==> src/rtl/mc_ctrl_pkg.sv <==
// Shared constants for the multi-cycle MIPS main control FSM.
// Latency: n/a (constants only).
// Backpressure: n/a.
package mc_ctrl_pkg;

    localparam int STATE_W = 4;

    localparam logic [STATE_W-1:0] S_IDLE      = 4'd0;
    localparam logic [STATE_W-1:0] S_FETCH     = 4'd1;
    localparam logic [STATE_W-1:0] S_DECODE    = 4'd2;
    localparam logic [STATE_W-1:0] S_MEM_ADDR  = 4'd3;
    localparam logic [STATE_W-1:0] S_MEM_READ  = 4'd4;
    localparam logic [STATE_W-1:0] S_MEM_WB    = 4'd5;
    localparam logic [STATE_W-1:0] S_MEM_WRITE = 4'd6;
    localparam logic [STATE_W-1:0] S_R_EXEC    = 4'd7;
    localparam logic [STATE_W-1:0] S_R_WB      = 4'd8;
    localparam logic [STATE_W-1:0] S_I_EXEC    = 4'd9;
    localparam logic [STATE_W-1:0] S_I_WB      = 4'd10;
    localparam logic [STATE_W-1:0] S_BRANCH    = 4'd11;
    localparam logic [STATE_W-1:0] S_JUMP      = 4'd12;

    localparam logic [5:0] OP_RTYPE = 6'b000000;
    localparam logic [5:0] OP_LW    = 6'b100011;
    localparam logic [5:0] OP_SW    = 6'b101011;
    localparam logic [5:0] OP_BEQ   = 6'b000100;
    localparam logic [5:0] OP_J     = 6'b000010;
    localparam logic [5:0] OP_ADDI  = 6'b001000;
    localparam logic [5:0] OP_ANDI  = 6'b001100;
    localparam logic [5:0] OP_ORI   = 6'b001101;
    localparam logic [5:0] OP_XORI  = 6'b001110;
    localparam logic [5:0] OP_SLTI  = 6'b001010;

    localparam logic [1:0] ALUOP_ADD   = 2'b00;
    localparam logic [1:0] ALUOP_SUB   = 2'b01;
    localparam logic [1:0] ALUOP_FUNCT = 2'b10;
    localparam logic [1:0] ALUOP_IMM   = 2'b11;

    function automatic logic is_imm_op(input logic [5:0] op);
        return (op == OP_ADDI) || (op == OP_ANDI) || (op == OP_ORI) ||
               (op == OP_XORI) || (op == OP_SLTI);
    endfunction

endpackage

==> src/rtl/multicycle_control.sv <==
// Main control FSM sequencing the shared multi-cycle MIPS datapath.
// Latency: 3 (beq/j) to 5 (lw) cycles per instruction plus one per memory wait cycle.
// Backpressure: FETCH, MEM_READ and MEM_WRITE hold with strobes asserted until mem_ready.
module multicycle_control
    import mc_ctrl_pkg::*;
#(
    parameter int STATE_W = 4
) (
    input  logic               clk,
    input  logic               rst_n,
    input  logic [5:0]         Op,
    input  logic               mem_ready,
    input  logic               zero,
    output logic               PCWrite,
    output logic               PCWriteCond,
    output logic               pc_en,
    output logic               IorD,
    output logic               MemRead,
    output logic               MemWrite,
    output logic               IRWrite,
    output logic               MemtoReg,
    output logic               RegDst,
    output logic               RegWrite,
    output logic               ALUSrcA,
    output logic [1:0]         ALUSrcB,
    output logic [1:0]         ALUOp,
    output logic [1:0]         PCSource,
    output logic               illegal_op,
    output logic [STATE_W-1:0] state
);

    logic [STATE_W-1:0] state_d;
    logic               op_legal;

    always_ff @(posedge clk or negedge rst_n) begin
        if (!rst_n) state <= S_IDLE;
        else        state <= state_d;
    end

    always_comb begin
        state_d  = S_FETCH;
        op_legal = 1'b1;
        case (state)
            S_IDLE:      state_d = S_FETCH;
            S_FETCH:     state_d = mem_ready ? S_DECODE : S_FETCH;
            S_DECODE: begin
                if (Op == OP_LW || Op == OP_SW) state_d = S_MEM_ADDR;
                else if (Op == OP_RTYPE)        state_d = S_R_EXEC;
                else if (Op == OP_BEQ)          state_d = S_BRANCH;
                else if (Op == OP_J)            state_d = S_JUMP;
                else if (is_imm_op(Op))         state_d = S_I_EXEC;
                else begin
                    state_d  = S_FETCH;
                    op_legal = 1'b0;
                end
            end
            S_MEM_ADDR: begin
                if (Op == OP_LW)      state_d = S_MEM_READ;
                else if (Op == OP_SW) state_d = S_MEM_WRITE;
                else                  state_d = S_FETCH;
            end
            S_MEM_READ:  state_d = mem_ready ? S_MEM_WB : S_MEM_READ;
            S_MEM_WRITE: state_d = mem_ready ? S_FETCH : S_MEM_WRITE;
            S_R_EXEC:    state_d = S_R_WB;
            S_I_EXEC:    state_d = S_I_WB;
            default:     state_d = S_FETCH;
        endcase
    end

    // Moore decode; mem_ready gating in FETCH and illegal_op are the only input-dependent terms.
    always_comb begin
        PCWrite     = 1'b0;
        PCWriteCond = 1'b0;
        IorD        = 1'b0;
        MemRead     = 1'b0;
        MemWrite    = 1'b0;
        IRWrite     = 1'b0;
        MemtoReg    = 1'b0;
        RegDst      = 1'b0;
        RegWrite    = 1'b0;
        ALUSrcA     = 1'b0;
        ALUSrcB     = 2'b00;
        ALUOp       = ALUOP_ADD;
        PCSource    = 2'b00;
        illegal_op  = 1'b0;
        case (state)
            S_FETCH: begin
                MemRead = 1'b1;
                ALUSrcB = 2'b01;
                IRWrite = mem_ready;
                PCWrite = mem_ready;
            end
            S_DECODE: begin
                ALUSrcB    = 2'b11;
                illegal_op = ~op_legal;
            end
            S_MEM_ADDR: begin
                ALUSrcA = 1'b1;
                ALUSrcB = 2'b10;
            end
            S_MEM_READ: begin
                MemRead = 1'b1;
                IorD    = 1'b1;
            end
            S_MEM_WB: begin
                RegWrite = 1'b1;
                MemtoReg = 1'b1;
            end
            S_MEM_WRITE: begin
                MemWrite = 1'b1;
                IorD     = 1'b1;
            end
            S_R_EXEC: begin
                ALUSrcA = 1'b1;
                ALUOp   = ALUOP_FUNCT;
            end
            S_R_WB: begin
                RegWrite = 1'b1;
                RegDst   = 1'b1;
            end
            S_I_EXEC: begin
                ALUSrcA = 1'b1;
                ALUSrcB = 2'b10;
                ALUOp   = ALUOP_IMM;
            end
            S_I_WB:      RegWrite = 1'b1;
            S_BRANCH: begin
                ALUSrcA     = 1'b1;
                ALUOp       = ALUOP_SUB;
                PCWriteCond = 1'b1;
                PCSource    = 2'b01;
            end
            S_JUMP: begin
                PCWrite  = 1'b1;
                PCSource = 2'b10;
            end
            default: ;
        endcase
    end

    assign pc_en = PCWrite | (PCWriteCond & zero);

endmodule

==> config.mk <==
export PLATFORM = asap7
export DESIGN_NAME = multicycle_control
export DESIGN_NICKNAME = d
export VERILOG_FILES = /design/src/rtl/mc_ctrl_pkg.sv /design/src/rtl/multicycle_control.sv
export SDC_FILE = /design/constraint.sdc
export NUM_CORES = 1
export LEC_CHECK = 0
export BUFFER_PORTS_ARGS = -buffer_cell BUFx2_ASAP7_75t_R
export CORE_MARGIN = 1
export CORE_UTILIZATION = 51
export CORNER = BC
export CTS_CLUSTER_DIAMETER = 5
export DETAILED_ROUTE_END_ITERATION = 8
export PLACE_DENSITY_LB_ADDON = 0.12
export SYNTH_ARGS = -nofsm -noshare
export SYNTH_HDL_FRONTEND = slang
export SYNTH_SLANG_ARGS = --single-unit
==> constraint.sdc <==
# times in ps, capacitances in fF
create_clock -name clk -period 230 [get_ports clk]
set_clock_uncertainty 5 [all_clocks]
set_input_delay 0 -clock clk [delete_from_list [all_inputs] [get_ports clk]]
set_output_delay 0 -clock clk [all_outputs]
set_load 2 [all_outputs]
Word-level counts from Yosys, hierarchy flattened

Cells that the tools add are included.
Widths: inputs -> output; s select.

Flip-flop bits (word level): 4
Bits in latches: 0
RAM bits: 0
ROM bits: 0
Bits of input ports: 10
Output and inout port bits: 22
Word-level logic and storage cells: 67
Memories: 0

Add/subtract/negate cells: 0
Multipliers: 0
Divide/modulo/power cells: 0
$lt $le $gt $ge: 0
Equality and inequality tests: 21
Shift-type cells: 0
Mux-type cells: 31
Bitwise logic cells: 3
Reduce and logical (&&, ||, !) cells: 11

Operators by type and width:

| kind               | number |
|---|---|
| $eq 6x4->1 const B | 5 |
| $pmux 4 s7         | 1 |
| $eq 4x4->1 const B | 5 |
| $mux 4             | 5 |
| $mux 1             | 17 |
| $eq 4x3->1 const B | 4 |
| $eq 6x6->1 const B | 2 |
| $pmux 2 s3         | 2 |
| $mux 3             | 3 |
| $eq 4x2->1 const B | 2 |
| $eq 6x2->1 const B | 1 |
| $eq 6x3->1 const B | 1 |
| $logic_not 6->1    | 1 |
| $reduce_or 2->1    | 3 |
| $logic_or 1x1->1   | 5 |
| $eq 4x1->1 const B | 1 |
| $pmux 2 s2         | 1 |
| $reduce_or 4->1    | 1 |
| $reduce_or 3->1    | 1 |
| $mux 2             | 1 |
| $pmux 1 s2         | 1 |
| $and 1x1->1        | 1 |
| $not 1->1          | 1 |
| $or 1x1->1         | 1 |

Longest topological paths before layout

Gate-level depths: netlist (run 1).

Word-level depth: 13
Gate-level depth with buffers: 5
Depth with buffers taken out: 4

Worst setup path before layout (run 1)

OpenSTA, ideal clock, no wires.

Path kind: register to register
Start point: register state[0]
End point: register state[2]
Setup time: 14.9 ps
Arrival: 133.5 ps
Required time: 210.1 ps
Path slack: 76.6 ps
Cell stages (with the launch flop): 5
Buffers on the path: 1
Clock period less this slack: 153.4 ps
Cells stage by stage: DFFASRHQNx1 > BUFx3 > AND4x1 > AND2x2 > AO221x1

Word-level cells in the longest chain between the ends: 2
Elaborated cells between the ends (all ways): 8
Those cells by class: eq/ne (7); mux (1)

Ends and longest elaborated chain:

| element                            | line                     | RTL |
|---|---|---|
| start: declaration                 | multicycle_control.sv:29 | `output logic [STATE_W-1:0] state` |
| start signal: assignment           | multicycle_control.sv:37 | `else state <= state_d;` |
| $eq 4x4->1 (tied with other cells) | multicycle_control.sv:43 | `case (state)` |
| $pmux 4 s7 *                       | multicycle_control.sv:43 |  |
| net state_d[2]                     | multicycle_control.sv:32 | `logic [STATE_W-1:0] state_d;` |

Mark *: on every way through the listed nets, which the timed path passes. The rest lies on a longest branch.

Worst setup path in the final report (run 1)

Start point: register state[2]
End point: output pc_en

Word-level cells in the longest chain between the ends: 4
Elaborated cells between the ends (all ways): 7
Those cells by class: eq/ne (3); mux (2); bitwise (2)

Ends and longest elaborated chain:

| element          | line                      | RTL |
|---|---|---|
| $eq 4x4->1       | multicycle_control.sv:86  | `case (state)` |
| $mux 1           | multicycle_control.sv:86  |  |
| $and 1x1->1      | multicycle_control.sv:141 | `assign pc_en = PCWrite \| (PCWriteCond & zero);` |
| $or 1x1->1 *     | multicycle_control.sv:141 |  |
| end: declaration | multicycle_control.sv:16  | `output logic pc_en,` |

Every way passes the cells marked *; elsewhere a longest branch is shown, timed or not.

==> qor.yml, run 1 <==
drv_cap: 0
start_util_pct: 53.7
powerDensity_nw_per_um2: 23100
fillers: 118
synth_area_um2: 9.04
post_cts.repair.setup_buffers: 0
grt-ovfl-total: 0
regToRegStartpoint: "state[2]"
fin_crit_ps: 200
maxSlewViolCount: 0
avgSynthCellArea_um2: 0.108
numPortBuffers: 31
hpwl_um: 166
status: "finished, final reports clean"
grt_max_degree: 17
die-area_um2: 38.6
required_ps: 225
ant_nets: 0
min_to: "state[2]"
dp_worst_setup_slack_ps: 56.4
synth.yosys.warnings: 1
worstReg2RegEnd: "state[1]"
firstDrtPassIters: 2
dr.first_iter.drc_count: 32
gp_congestion: 0.480
yosys_most_used_dff: "DFFASRHQNx1"
r2r_cells: 4
ys_seq_area_share_pct: 16.8
regArea_um2: 1.52
synth_cells: 84
r2r_slack_ps: 41
clock_latency_ps: 25
synthArstFlopShare_pct: 100
cp.arrival_ps: 195
hp-start: "mem_ready"
grt_pass1_vias: 821
tightest_slew_ps: 96.3
setup_viol: 0
slew_headroom_pct: 69.9
timing.hold.ws_ps: 1.44
period_share_pct: 87.1
yosysUniqueCellTypes: 32
wire_per_inst_um: 1.31
antenna_cells: 0
setup.worst_path.start_class: "flip-flop"
largest_reg_flops: 4
die_y_um: 6.21
grt_pass1_wl_um: 333
placementRows: 15
rsz0062_at_grt: "no"
tns_ps: 0
largestRegisters: "state: 4 flops"
routed_wl_um: 199
area_growth_pct: 36.8
wl_m2_um: 59
cts_inserted_buffers: 3
core_area_um2: 16.8
holdPathStages: 3
track_usage_pct: 6.91
cts_max_level: 1
multi_input_area_um2: 6.04
clock_sinks: 4
route.m3.wl_um: 99
power_uw: 286
cp-end-kind: "output pin"
via_per_inst: 5.93
cts.path.max_buffers: 2
finalHoldViolCount: 0
clk_pin_slew_ps: 7
setup_ws_ps: 29.7
p_leak_nw: 7.45
cts_tree: "done"
post-route-util_pct: 73.4
hold_class: "in2reg"
drive_above_1_share_pct: 56.6
ios: 32
vias: 901
ys_ff_latch: 4
regMostFlops: "state"
cts_root_buffer: "BUFx2"
wl_m4_um: 23
nets: 134
crit_path_max_fanout: 16
drc: 0
die_w_um: 6.21
crit_type: "reg2out"
peakVddDrop_v: 0.00627
timing.fmax_mhz: 4990
[synth_stat cells (all sizes together) (3+ instances only)]
cell type | instances | share of area, %
AND3 | 8 | 7.7
OR3 | 4 | 4.5
OA21 | 4 | 4.5
AO21 | 9 | 9.0
BUF | 6 | 7.6
NOR2 | 3 | 2.9
AND2 | 9 | 8.7
OR4 | 4 | 4.7
NAND2 | 4 | 3.9
DFFASRHQN | 4 | 17
INV | 14 | 8.4
AND4 | 4 | 4.7
[cell families (layout without fill, tap and decap cells)]
| kind of cell | count (synthesis) | in the layout | synth area share (%) |
|---|---|---|---|
| buffers and inverters | 20 | 55 | 16.0 |
| flip-flops | 4 | 4 | 16.8 |
| XOR/XNOR | 1 | 1 | 1.77 |
| other | 1 | 4 | 0.484 |
| AND/OR/NAND/NOR | 37 | 37 | 38.4 |
| AO/OA/AOI/OAI | 21 | 21 | 26.6 |
[cells in the final DEF (no fill, tap or decap), drive strengths merged, types with 2 or more instances in the layout]
cell and n:
TIEHI 4, INV 14, AND4 4, DFFASRHQN 4, AOI211 2, OA21 4, OR4 4, AND2 9
NAND2 4, NOR2 3, AO21 9, AO221 2, BUF 41, AND3 8, OR3 4
[how the worst max path moves through the flow]
stage / from / cells after the start / slack [ps] / endpoint
finish: state[2] / 5 / 30 / pc_en
global route: state[2] / 5 / 25 / pc_en
CTS: state[2] / 5 / 31 / pc_en
detailed placement: state[2] / 3 / 56 / state[1]
global placement: state[2] / 3 / 59 / state[1]
floorplan: state[0] / 4 / 77 / state[2]
[stage by stage]
step / cells / instance area [um2]
CTS: 152 / 12.4
finish: 152 / 12.4
detailed placement: 143 / 11.7
global placement: 143 / 11.7
global route: 152 / 12.4
floorplan: 87 / 9.17
[cell type report]
cell class              instances  area share [%]
multi-input cells              59            48.8
repair buffers                 38            22.5
flip-flops and latches          4            12.3
well taps                      30            7.08
inverters                      14            6.13
clock buffers                   3            1.77
tie cells                       4            1.42
[layer usage]
metal	track usage, %	up-vias	part of all wire, %
M1	-	366	-
M2	13.1	450	30
M3	13.7	63	50
M4	3.04	22	12
M5	3.96	0	8.0
M6	0	0	0
M7	0	-	0
[critical path, stage by stage (launching register included)]
cell and delay, ps:
DFFASRHQNx1 77, INVx3 21, AND4x2 29, AO21x2 14
AO21x2 12, BUFx2 14
[report_power, final]
part / switching [mW] / internal [mW] / total (mW)
registers: 0.0217 / 0.0308 / 0.0525
logic: 0.0942 / 0.113 / 0.207
clock network: 0.00975 / 0.0171 / 0.0269
total: 0.126 / 0.161 / 0.286
[what timing repair did]
action                    in CTS  in global routing
hold buffers                   6                  0
hold endpoints to repair       5                  0
gates resized for setup        0                  0
No activity file was read; power rests on OpenSTA's default activity.
==> run 2, diff against run 1 <==
==> constraint.sdc (replaced) <==
# times in ps, capacitances in fF
create_clock -name clk -period 230 [get_ports clk]
set_clock_uncertainty 5 [all_clocks]
set_input_delay 34.5 -clock clk [delete_from_list [all_inputs] [get_ports clk]]
set_output_delay 34.5 -clock clk [all_outputs]
set_load 2 [all_outputs]
==> run 2 against run 1 <==
  * First-iteration DRC count shrank 41%
  * Global-route usage up 0.24 points
  * Non-clock buffer count down 2
  * Cell count is 1.3% lower
  * Critical path depth unchanged
  * Wire length is 4.0% higher
  * Clock power rose by 4%
  * Hold slack improved by 7.8 ps
  * Die area stayed put
  * Maximum frequency fell by 11%
  * Largest cell class unchanged
==> qor.yml, run 2 (synthesis results as in run 1) <==
clock_sinks: 4
regMostFlops: "state"
crit_type: "reg2out"
gp_congestion: 0.493
largestRegisters: "state: 4 flops"
die_w_um: 6.21
largest_reg_flops: 4
p_leak_nw: 7.78
cp.arrival_ps: 185
nets: 132
timing.fmax_mhz: 4450
area_growth_pct: 36.3
cts_inserted_buffers: 3
cp-end-kind: "output pin"
drv_cap: 0
powerDensity_nw_per_um2: 23600
hpwl_um: 174
setup.worst_path.start_class: "flip-flop"
cts.path.max_buffers: 2
wire_per_inst_um: 1.38
cts_root_buffer: "BUFx2"
fin_crit_ps: 224
grt_max_degree: 10
setup_viol: 0
peakVddDrop_v: 0.00546
vias: 894
die_y_um: 6.21
period_share_pct: 97.6
timing.hold.ws_ps: 9.25
drc: 0
dr.first_iter.drc_count: 19
antenna_cells: 0
status: "finished, final reports clean"
clk_pin_slew_ps: 8
tns_ps: 0
r2r_slack_ps: 51
hold_class: "in2async"
rsz0062_at_grt: "no"
grt_pass1_vias: 845
track_usage_pct: 7.15
slew_headroom_pct: 81.4
core_area_um2: 16.8
start_util_pct: 53.7
firstDrtPassIters: 2
layout_commonest_cell: "BUFx2"
finalHoldViolCount: 0
clock_latency_ps: 25
die-area_um2: 38.6
grt_pass1_wl_um: 345
routed_wl_um: 207
cts_max_level: 1
drive_above_1_share_pct: 55.8
numPortBuffers: 31
placementRows: 15
grt-ovfl-total: 0
required_ps: 191
cts_resized: 0
crit_path_max_fanout: 9
via_per_inst: 5.96
ios: 32
tightest_slew_ps: 59.4
ant_nets: 0
maxSlewViolCount: 0
final_cell_mix: "BUFx2, INVx1, AND2x2"
cts_tree: "done"
==> run 2: cell count changes in the layout (fill, tap and decap cells not counted) <==
cell,delta
BUFx3,+2
BUFx2,-5
BUFx6f,+1
==> run 2: repair_timing <==
item                      CTS  global route
setup buffers               0             0
hold endpoints to repair    4             0
hold buffers                1             0
==> run 2: where the power goes <==
part           switching [mW]  leakage, nW  internal (mW)
Clock                  0.0110        0.130         0.0172
Sequential             0.0151        0.433         0.0307
Combinational           0.103         7.22          0.114
==> run 2: path summary, 6_finish.rpt <==
| kind | from | end | cells after the start |
|---|---|---|---|
| min reg2reg | state[1] | state[2] | 3 |
| min | rst_n | state[0] | 2 |
| max | state[2] | illegal_op | 5 |
| max in group asynchronous | rst_n | state[3] | 2 |
| max reg2reg | state[2] | state[2] | 4 |
| min in group clk | Op[3] | state[1] | 2 |
==> run 2: worst max-delay path: stages (launching register included) <==
cell and delay, ps:
DFFASRHQNx1 62, BUFx3 27, AND4x1 31, INVx1 10
AOI211x1 10, BUFx2 17
==> run 2: cell type report <==
cell class              instances  area (um2)
clock buffers                   3       0.219
fillers                       112        4.52
inverters                      14       0.758
multi-input cells              59        6.04
flip-flops and latches          4        1.52
well taps                      30       0.875
tie cells                       4       0.175
repair buffers                 36        2.74
==> run 2: routing by layer <==
metal	part of all wire, %	GRT usage [%]	vias to the layer above	routed length [um]
M7	0	0	-	0
M6	0	0	0	0
M5	8.7	4.44	0	18
M4	11	2.93	21	23
M3	48	13.8	67	99
M2	31	13.9	444	65
M1	-	-	362	-
==> run 2: through the flow <==
step / setup WS (ps) / std cells / total power, mW / cell area, um2 / util (%)
3_5_place_dp: 34.1 / 146 / 0.263 / 12.0 / 71.4
3_3_place_gp: 34.6 / 146 / 0.262 / 12.0 / 71.4
4_1_cts: 5.99 / 150 / 0.291 / 12.3 / 73.2
2_1_floorplan: 59.2 / 87 / 0.209 / 9.17 / -
6_report: 5.51 / 150 / 0.291 / 12.3 / 73.2
5_1_grt: 1.20 / 150 / 0.302 / 12.3 / 73.2
==> run 3, diff against run 2 <==
REMOVE_ABC_BUFFERS = 1   (was default)
==> run 3 against run 2 <==
  * Maximum frequency increased by 1.6%
  * Largest power group unchanged
  * Global-route usage increased by 0.21 points
  * Core utilization decreased by 0.35 points
  * Largest cell class unchanged
  * Sequential power decreased by 5.2%
  * Count of clock-buffer cells in the layout unchanged
  * Flip-flop and latch count unchanged
  * Sequential share of layout area increased by 0.059 points
  * Non-clock buffer count unchanged
  * Cell count unchanged
==> qor.yml, run 3 (synthesis results as in run 1) <==
status: "finished, final reports clean"
routed_wl_um: 214
vias: 922
regArea_um2: 1.52
cts_max_level: 1
area_growth_pct: 35.6
wire_per_inst_um: 1.43
grt_max_degree: 12
cts_tree: "done"
regMostFlops: "state"
peakVddDrop_v: 0.00601
start_util_pct: 53.7
gp_congestion: 0.489
cp_num_buf_inv: 2
fillers: 120
largest_reg_flops: 4
cts_inserted_buffers: 3
worst_path_most_repeated_cell: "AO21x2"
worstReg2RegEnd: "state[1]"
numPortBuffers: 31
multi_input_area_um2: 6.04
powerDensity_nw_per_um2: 23600
p_sw_uw: 129
period_share_pct: 96.1
cts_root_buffer: "BUFx2"
clk_pin_slew_ps: 7
die_y_um: 6.21
largestRegisters: "state: 4 flops"
die_w_um: 6.21
final_cell_mix: "BUFx2, INVx1, AND2x2"
core_area_um2: 16.8
cp.arrival_ps: 182
cp-startpoint: "state[2]"
clock_latency_ps: 25
place_inst: 146
track_usage_pct: 7.35
clock_sinks: 4
timing.fmax_mhz: 4520
crit_path_end: "pc_en"
required_ps: 191
crit_path_max_fanout: 11
cp-end-kind: "output pin"
ant_nets: 0
placementRows: 15
p_int_uw: 161
slew_headroom_pct: 77.7
p_seq_share_pct: 15.0
p_leak_nw: 7.63
r2r_slack_ps: 59
switching_share_pct: 44.6
hpwl_um: 182
tns_ps: 0
slowest_stage: "DFFASRHQNx1"
hold_class: "in2async"
drive_above_1_share_pct: 55.8
via_per_inst: 6.15
post_cts.repair.setup_buffers: 0
r2r_cells: 4
cp_top_family: "flip-flops"
rsz0062_at_grt: "no"
p_clk_share_pct: 9.5
critical-path-max-stage-delay_ps: 67
antenna_cells: 0
drv_cap: 0
regToRegStartpoint: "state[2]"
fin_crit_ps: 221
ios: 32
maxSlewViolCount: 0
dr.first_iter.drc_count: 30
firstDrtPassIters: 2
tightest_slew_ps: 71.3
setup_viol: 0
crit_cells: 5
setup.worst_path.start_class: "flip-flop"
grt_pass1_vias: 862
grt_pass1_wl_um: 352
cts.path.max_buffers: 2
comb_power_share_pct: 75.5
crit_path_cell_trace: "INVx3 > AND4x2 > AO21x2 > AO21x2 > BUFx2"
nets: 132
power_uw: 290
grt-ovfl-total: 0
layout_commonest_cell: "BUFx2"
finalHoldViolCount: 0
drc: 0
die-area_um2: 38.6
crit_type: "reg2out"
stdcell_count: 150
==> run 3: cell types whose count changed in the layout (fill, tap and decap cells not counted) <==
cell / change
BUFx6f: -1
BUFx3: +1
==> run 3: power groups by stage <==
stage,Clock (mW),Sequential [mW],Combinational [mW]
final,0.0276,0.0434,0.219
after global routing,0.0289,0.0439,0.227
after CTS,0.0275,0.0433,0.220
after detailed placement,0,0.0436,0.219
after global placement,0,0.0431,0.218
after floorplan,0,0.0554,0.140
==> run 3: worst min-delay path by stage <==
stage / start / end / slack (ps)
4_1_cts: rst_n / state[1] / 10
2_1_floorplan: rst_n / state[0] / 13
3_3_place_gp: rst_n / state[1] / 27
5_1_grt: rst_n / state[3] / 10
3_5_place_dp: rst_n / state[1] / 28
6_report: rst_n / state[0] / 10
==> run 3: worst register-to-register path, stage by stage (launching register included) <==
cell	delay (ps)
DFFASRHQNx1	67
BUFx3	30
OR3x1	26
OAI22x1	11
AO221x2	18
==> run 3: layout make-up <==
cell class / count / share of cell area [%]
flip-flops and latches: 4 / 12.4
tie cells: 4 / 1.43
well taps: 30 / 7.13
multi-input cells: 59 / 49.2
repair buffers: 36 / 21.9
inverters: 14 / 6.18
clock buffers: 3 / 1.78
==> run 3: timing repair <==
| item | CTS | global route |
|---|---|---|
| resized for setup | 0 | 0 |
| endpoints found under the setup margin | 0 | 0 |
| hold endpoints to repair | 4 | 0 |
| hold buffers | 1 | 0 |
==> run 3: per-stage QoR <==
step           cell area (um2)  worst slack (ps)  util, %  hold WS, ps
6_report                  12.3              8.99     72.8         10.3
5_1_grt                   12.3              3.07     72.8         9.52
4_1_cts                   12.3              10.7     72.8         10.4
3_5_place_dp              12.0              37.9     71.1         27.8
3_3_place_gp              12.0              39.6     71.1         27.5
2_1_floorplan             8.49              34.3        -         12.6
==> run 3: routing by layer <==
layer	routed length, um	track usage (%)	share of wire (%)	up-vias
M7	0	0	0	-
M1	-	-	-	362
M6	0	0	0	0
M3	108	15.2	50	81
M2	67	14.6	31	462
M4	27	3.16	13	17
M5	10	2.76	4.7	0
